===== src/rtl/add_pipe2.sv =====
// Two-stage pipelined add/subtract with valid/ready on both ports.
// Stage 1 adds the low half and registers its carry; stage 2 adds the high half.
module add_pipe2 #(
    parameter int WIDTH = 32
) (
    input  logic             clk,
    input  logic             rst_n,
    input  logic             in_valid,
    output logic             in_ready,
    input  logic [WIDTH-1:0] in_a,
    input  logic [WIDTH-1:0] in_b,
    input  logic             in_sub,
    output logic             out_valid,
    input  logic             out_ready,
    output logic [WIDTH-1:0] out_sum,
    output logic             out_carry,
    output logic             out_overflow
);

    localparam int H = WIDTH / 2;

    logic [WIDTH-1:0] b_eff_s;
    logic [H:0]       lo_sum_s;
    logic [H:0]       hi_sum_s;
    logic [WIDTH-1:0] sum_s;
    logic             ovf_s;
    logic             adv2_s;
    logic             in_ready_s;
    logic             load1_s;

    logic             s1_valid_r;
    logic [H-1:0]     s1_lo_r;
    logic             s1_c_lo_r;
    logic [H-1:0]     s1_a_hi_r;
    logic [H-1:0]     s1_b_hi_r;
    logic             s1_a_msb_r;
    logic             s1_b_msb_r;

    logic             out_valid_r;
    logic [WIDTH-1:0] out_sum_r;
    logic             out_carry_r;
    logic             out_overflow_r;

    // Operand preparation and low-half add; subtract is A + ~B + 1.
    always_comb begin
        if (in_sub) begin
            b_eff_s = ~in_b;
        end else begin
            b_eff_s = in_b;
        end
        lo_sum_s = {1'b0, in_a[H-1:0]} + {1'b0, b_eff_s[H-1:0]} + {{H{1'b0}}, in_sub};
    end

    // High-half add from registered carry, and signed overflow detection.
    always_comb begin
        hi_sum_s = {1'b0, s1_a_hi_r} + {1'b0, s1_b_hi_r} + {{H{1'b0}}, s1_c_lo_r};
        sum_s    = {hi_sum_s[H-1:0], s1_lo_r};
        ovf_s    = (s1_a_msb_r == s1_b_msb_r) && (sum_s[WIDTH-1] != s1_a_msb_r);
    end

    // Handshake: stage 2 frees when empty or drained; stage 1 frees when empty or stage 2 frees.
    always_comb begin
        adv2_s     = !out_valid_r || out_ready;
        in_ready_s = !s1_valid_r || adv2_s;
        load1_s    = in_ready_s && in_valid;
    end

    // Stage-1 register: valid flag follows in_valid whenever the stage can accept.
    always_ff @(posedge clk or negedge rst_n) begin
        if (!rst_n) begin
            s1_valid_r <= 1'b0;
            s1_lo_r    <= '0;
            s1_c_lo_r  <= 1'b0;
            s1_a_hi_r  <= '0;
            s1_b_hi_r  <= '0;
            s1_a_msb_r <= 1'b0;
            s1_b_msb_r <= 1'b0;
        end else begin
            if (in_ready_s) begin
                s1_valid_r <= in_valid;
            end
            if (load1_s) begin
                s1_lo_r    <= lo_sum_s[H-1:0];
                s1_c_lo_r  <= lo_sum_s[H];
                s1_a_hi_r  <= in_a[WIDTH-1:H];
                s1_b_hi_r  <= b_eff_s[WIDTH-1:H];
                s1_a_msb_r <= in_a[WIDTH-1];
                s1_b_msb_r <= b_eff_s[WIDTH-1];
            end
        end
    end

    // Output register: holds steady while stalled, otherwise takes stage 1.
    always_ff @(posedge clk or negedge rst_n) begin
        if (!rst_n) begin
            out_valid_r    <= 1'b0;
            out_sum_r      <= '0;
            out_carry_r    <= 1'b0;
            out_overflow_r <= 1'b0;
        end else if (adv2_s) begin
            out_valid_r    <= s1_valid_r;
            out_sum_r      <= sum_s;
            out_carry_r    <= hi_sum_s[H];
            out_overflow_r <= ovf_s;
        end
    end

    assign in_ready     = in_ready_s;
    assign out_valid    = out_valid_r;
    assign out_sum      = out_sum_r;
    assign out_carry    = out_carry_r;
    assign out_overflow = out_overflow_r;

endmodule

===== config.mk =====
export PLATFORM = ihp-sg13g2
export DESIGN_NAME = add_pipe2
export DESIGN_NICKNAME = d
export VERILOG_FILES = /design/src/rtl/add_pipe2.sv
export SDC_FILE = /design/constraint.sdc
export NUM_CORES = 1
export LEC_CHECK = 0
export BUFFER_PORTS_ARGS = -buffer_cell sg13g2_buf_2
export CAP_MARGIN = 5
export CORE_ASPECT_RATIO = 1.2
export CORE_MARGIN = 20
export CORE_UTILIZATION = 55
export DETAILED_ROUTE_END_ITERATION = 8
export PLACE_DENSITY = 0.82
export SYNTH_ARGS = -nofsm -noshare
export SYNTH_HDL_FRONTEND = slang
export SYNTH_SLANG_ARGS = --single-unit

===== constraint.sdc =====
create_clock -name clk -period 3.2 [get_ports clk]
set_input_delay 0.16 -clock clk [delete_from_list [all_inputs] [get_ports clk]]
set_output_delay 0.16 -clock clk [all_outputs]
set_load 0.005 [all_outputs]

==> flow_summary.toml, run 1 <==
[critical_path]
critPathMaxFanout = 8
worst_ep_required_time_ns = 3.38
setup.worst_path.end_class = "flip-flop"
cpPeakStageDelay_ns = 0.40
path_class = "reg -> reg"
crit_top_cell = "o21ai_1"
arrival_ns = 2.63
worstSetupStartpointType = "flip-flop"
slowest_stage = "o21ai_1"
path_cells = "o21ai_1, a21o_1, a221oi_1, o21ai_1, o21ai_1, o21ai_1, nand4_1, a21oi_1, nor2_1, o21ai_1, or4_1, nand3_1"

[placement]
dp_cells = 784
dpl_worst_slack_ns = 0.8119
port_buffers = 104
hpwlAfterDp_um = 16040
place_congestion = 0.5375

[cells_and_area]
drive_above_1_share_pct = 15.76
final_cell_mix = "buf_2 (104), nand2_1 (85), dfrbpq_1 (85)"
layout_commonest_cell = "buf_2"
nets = 872
instances_no_fill = 812
areaGrowthSynthToFinish_pct = 15.14
antenna_cells = 0
nFillCells = 938

[run_status]
violations = "fanout limit"
status = "complete, but fails checks"

[routing]
ant_nets = 0
vias = 5060
wirelength_um = 19870
metal3_length_um = 8353
post_drt_via_cell_ratio = 6.232
firstDrtPassIters = 4
wl_metal4_um = 635
highest_layer = "Metal4"
drt_iter0_drc = 288
wl_per_cell_um = 24.47
drc = 0
metal2_length_um = 10880

[synthesis]
netlist.top_cell.by_area = "dfrbpq_1"
synth_top_area_share_pct = 40.07
syn_nets = 760
ys_seq_elements = 85
ys_seq_area_share_pct = 40.07
synthMuxAreaShare_pct = 6.111
ys_types = 34
synth_comb_area_leader = "simple AND/OR/NAND/NOR gates"
syn_inst = 691
synth_area_um2 = 10390
synthTopCellsByArea = "dfrbpq_1 (40%), xnor2_1 (9.8%), o21ai_1 (6.7%)"
synth_simple_gate_area_share_pct = 18.54
ys_warn_count = 1
synth-compound-area-share_pct = 16.46
syn_area_per_cell_um2 = 15.04
synth-xor-area-share_pct = 12.43

[die]
fp.dieH_um = 190.6
rows = 39
core_um2 = 18470
io_pins = 105
tap_cells = 0
dieWidth_um = 165.5
die-area_um2 = 31540
initial_core_util_pct = 56.27

[sta]
slew_violations = 0
setup_viol = 0
setup_ws_ns = 0.7506
max_freq_mhz = 408.3
fin_setup_tns_ns = 0
layout_min_cycle_time_ns = 2.449
period_share_pct = 76.54
slew_headroom_pct = 82.13
fin_skew_ns = 0.005951
worst_pin_slew_ns = 0.4481
rsz0062_at_grt = "no"
finalHoldViolCount = 0
drv_fanout = 1

[run]
maxCapViolCount = 0

[global_route]
grt_max_degree = 17
grt_overflow = 0
grt_pass1_vias = 4904
grt_usage_pct = 8.557
antenna_found_initial = 0
grt_pass1_wl_um = 31260

[clock_tree]
cts_resized = 0
clkLatencyLatePin_ns = 0.30
htree_levels = 4
postCtsSetupRepairBufs = 0
postCtsHoldBufs = 0
clk_pin_slew_ns = 0.03
cts_buffer_depth = 2
cts_buffers = 17
tritoncts = "built"
cts_sinks = 85
cts-root-buf = "buf_8"

[pwr]
p_leak_uw = 0.4868
irDropWorstVdd_mv = 5.079
power-per-cell-area_nw_per_um2 = 318.1

[min_path]
hp-class = "in -> reg"
## worst paths after layout
check | start | to | slack (ns) | cells after the start
max in group asynchronous | rst_n | s1_b_hi_r[3]$_DFFE_PN0P_ | 2.35 | 4
worst max register to register | s1_b_hi_r[0]$_DFFE_PN0P_ | out_overflow$_DFFE_PN0P_ | 0.75 | 12
worst min-delay path | in_valid | s1_valid_r$_DFFE_PN0P_ | 0.04 | 2
worst min register to register | out_sum[20]$_DFFE_PN0P_ | out_sum[20]$_DFFE_PN0P_ | 0.28 | 2
worst max-delay path | s1_b_hi_r[0]$_DFFE_PN0P_ | out_overflow$_DFFE_PN0P_ | 0.75 | 12
min in group asynchronous | rst_n | out_sum[28]$_DFFE_PN0P_ | 0.08 | 1
## cells in the mapped netlist (all sizes together)
master and number:
nand3b 2, a21oi 48, xor2 19, buf 57
nor3 10, nand2 86, or3 2, nor4 3
nand4 4, dfrbpq 85, and3 3, nand3 26
a21o 14, and4 1, or4 4, nor2 41
inv 27, a221oi 17, or2 16, xnor2 70
mux2 35, and2 11, nand2b 12, a22oi 14
nor2b 7, o21ai 77
## flip-flops by register name, indices dropped and copies added (netlist names)
signal / count
s1_lo_r: 16
s1_a_hi_r: 16
out_sum: 32
out_overflow: 1
out_valid: 1
s1_b_hi_r: 16
s1_c_lo_r: 1
s1_valid_r: 1
out_carry: 1
## through the flow
stage	util, %	cell area, um^2	hold WS (ns)	power [uW]
global placement	60.41	11160	0.2700	2684
global route	64.79	11970	0.02765	3982
finish	64.79	11970	0.04074	3806
floorplan	-	10390	0.2568	2429
detailed placement	60.41	11160	0.2709	2724
CTS	64.79	11970	0.02801	3830
## layout make-up
cell class,instances,area [um^2],area share (%)
clock buffer,17,749.3,6.262
sequential,85,4164,34.80
clock inverter,11,59.88,0.5004
timing repair buffer,150,1277,10.67
inverter,27,150.6,1.259
multi-input combinational,522,5565,46.50
## metal layers
metal | up-vias | GRT usage, %
Metal4 | 0 | 0.1976
Metal3 | 155 | 12.64
Metal2 | 2257 | 22.35
Metal5 | - | 0
Metal1 | 2648 | -
## critical path, delay by kind of cell, from the launching register on
family           cells  cell delay, ns
AO/OA/AOI/OAI        8            1.56
flip-flops           1            0.20
AND/OR/NAND/NOR      4            0.55
## kinds of logic (layout without fill, tap and decap cells)
logic type | after synthesis | in the layout
simple gates | 228 | 228
compound gates | 170 | 170
xor+xnor | 89 | 89
flops | 85 | 85
buf+inv | 84 | 205
mux | 35 | 35
## power breakdown
| group | internal (uW) | switching, uW |
|---|---|---|
| Sequential | 1800 | 125 |
| Clock | 758 | 336 |
| Combinational | 390 | 397 |
| Total | 2950 | 858 |
(Power assumes the default switching activity.)
==> run 2: changes to the inputs <==
==> constraint.sdc (replaced) <==
create_clock -name clk -period 2.6 [get_ports clk]
set_input_delay 0.13 -clock clk [delete_from_list [all_inputs] [get_ports clk]]
set_output_delay 0.13 -clock clk [all_outputs]
set_load 0.005 [all_outputs]
==> run 2 against run 1 <==
  * Utilization grew 0.38 points
  * Clock skew grew 0.0031 ns
  * Maximum frequency grew 11%
  * Cell count grew 0.99%
  * Total power grew 23%
  * Sequential share of layout area shrank 0.20 points
  * Setup slack lost 0.37 ns
  * Via count grew 0.89%
  * Register-to-register slack lost 0.37 ns
  * Highest routed layer unchanged
  * The flow still finishes with violations (fanout limit)
  * Clock power grew 23%
  * Largest power group unchanged
  * Clock-buffer cell count is the same
==> flow_summary.toml, run 2 (synthesis results as in run 1) <==
[run_status]
status = "complete, but fails checks"
violations = "fanout limit"

[cells_and_area]
final_area_um2 = 12040
nets = 880
largest_reg_flops = 32
drive_above_1_share_pct = 15.85
final_cell_mix = "buf_2 (106), nand2_1 (85), dfrbpq_1 (85)"
antenna_cells = 0
layout_commonest_cell = "buf_2"
areaGrowthSynthToFinish_pct = 15.82

[die]
initial_core_util_pct = 56.27
io_pins = 105
rows = 39
fp.dieH_um = 190.6
tap_cells = 0
core_um2 = 18470
dieWidth_um = 165.5
die-area_um2 = 31540

[sta]
drv_fanout = 1
layout_min_cycle_time_ns = 2.216
max_freq_mhz = 451.3
setup_viol = 0
period_share_pct = 85.23
slew_headroom_pct = 87.95
rsz0062_at_grt = "no"
worst_pin_slew_ns = 0.3021
setup_ws_ns = 0.3840
fin_hold_ws_ns = 0.01289
finalHoldViolCount = 0
fin_setup_tns_ns = 0
fin_skew_ns = 0.009005
slew_violations = 0

[routing]
wl_per_cell_um = 24.35
firstDrtPassIters = 4
drt_iter0_drc = 318
wirelength_um = 19970
drc = 0
vias = 5105
post_drt_via_cell_ratio = 6.226
ant_nets = 0
wl_metal4_um = 698
metal2_length_um = 10940
metal3_length_um = 8329

[global_route]
grt_usage_pct = 8.579
grt_pass1_vias = 5064
grt_pass1_wl_um = 31670
grt_max_degree = 17
grt_overflow = 0
antenna_found_initial = 0

[clock_tree]
tritoncts = "built"
cts_sinks = 85
cts_buffers = 17
cts_resized = 0
htree_levels = 4
clk_pin_slew_ns = 0.03
clkLatencyLatePin_ns = 0.30
cts_buffer_depth = 2
cts-root-buf = "buf_8"

[critical_path]
cpPeakStageDelay_ns = 0.28
critPathMaxFanout = 8
arrival_ns = 2.39
regToRegEndpoint = "out_overflow$_DFFE_PN0P_"
ff2ff_path_depth = 13
path_cells = "o21ai_1, a21o_1, a221oi_1, o21ai_1, buf_2, a21oi_1, o21ai_1, nand4_1, a21oi_1, nor2_1, o21ai_1, or4_1, nand3_1"
path_class = "reg -> reg"
worst_ep_required_time_ns = 2.77
setup.worst_path.end_class = "flip-flop"
r2r-start = "s1_b_hi_r[0]$_DFFE_PN0P_"
crit_top_cell = "o21ai_1"
r2r_setup_slack_ns = 0.38
worstSetupStartpointType = "flip-flop"
slowest_stage = "nand4_1"

[placement]
port_buffers = 104
place_congestion = 0.5314
dpl_worst_slack_ns = 0.1833
post_dp_cell_area_um2 = 11190
hpwlAfterDp_um = 16060

[pwr]
power-per-cell-area_nw_per_um2 = 390.3
p_leak_uw = 0.4810
irDropWorstVdd_mv = 8.717

[min_path]
hp-class = "in -> reg"
worstHoldStart = "in_valid"
min_to = "s1_valid_r$_DFFE_PN0P_"
holdPathStages = 2

[run]
maxCapViolCount = 0
-- run 2: changes by cell type in the layout (fill, tap and decap cells not counted), sizes merged --
cell	before	now
buf	167	174
dlygate4sd3	0	1
-- run 2: worst max path at each step --
stage	from	endpoint	slack, ns
5_1_grt	s1_b_hi_r[0]$_DFFE_PN0P_	out_overflow$_DFFE_PN0P_	0.20
3_5_place_dp	s1_b_hi_r[0]$_DFFE_PN0P_	out_overflow$_DFFE_PN0P_	0.18
3_3_place_gp	in_sub	s1_lo_r[15]$_DFFE_PN0P_	0.36
4_1_cts	s1_b_hi_r[0]$_DFFE_PN0P_	out_overflow$_DFFE_PN0P_	0.14
2_1_floorplan	in_sub	s1_lo_r[15]$_DFFE_PN0P_	0.76
6_report	s1_b_hi_r[0]$_DFFE_PN0P_	out_overflow$_DFFE_PN0P_	0.38
-- run 2: cell type report --
type / instances / area [um^2]
multi-input cells: 522 / 5565
clock buffers: 17 / 749.3
repair buffers: 158 / 1348
inverters: 27 / 150.6
fillers: 935 / 6432
clock inverters: 11 / 59.88
flip-flops and latches: 85 / 4164
-- run 2: worst max-delay path, delay by kind of cell, from the launching register on --
| kind | cells | cell delay [ns] |
|---|---|---|
| flip-flops | 1 | 0.20 |
| buffers and inverters | 1 | 0.14 |
| AND/OR/NAND/NOR | 4 | 0.57 |
| AO/OA/AOI/OAI | 8 | 1.18 |
-- run 2: where the power goes --
group          switching, uW  internal [uW]  total, uW
sequential               156           2210       2370
combinational            497            488        985
clock                    409            932       1340
total                   1060           3640       4700
-- run 2: layer usage --
metal   part of all wire, %  up-vias  track usage, %
Metal5                    0        -               0
Metal4                  3.5        0          0.1553
Metal3                   42      126           12.80
Metal2                   55     2315           22.29
Metal1                    -     2664               -
-- run 2: repair_timing --
action	in CTS	in global routing
setup buffers	0	3
hold buffers	0	1
setup endpoints to repair	0	2
endpoints found under the hold margin	0	1
-- run 2: metrics by stage --
| step | utilization [%] | total power (uW) | cells |
|---|---|---|---|
| after floorplan | - | 2989 | 691 |
| after global placement | 60.58 | 3305 | 788 |
| after detailed placement | 60.58 | 3356 | 788 |
| after CTS | 64.96 | 4716 | 816 |
| after global routing | 65.17 | 4908 | 820 |
| final | 65.17 | 4698 | 820 |
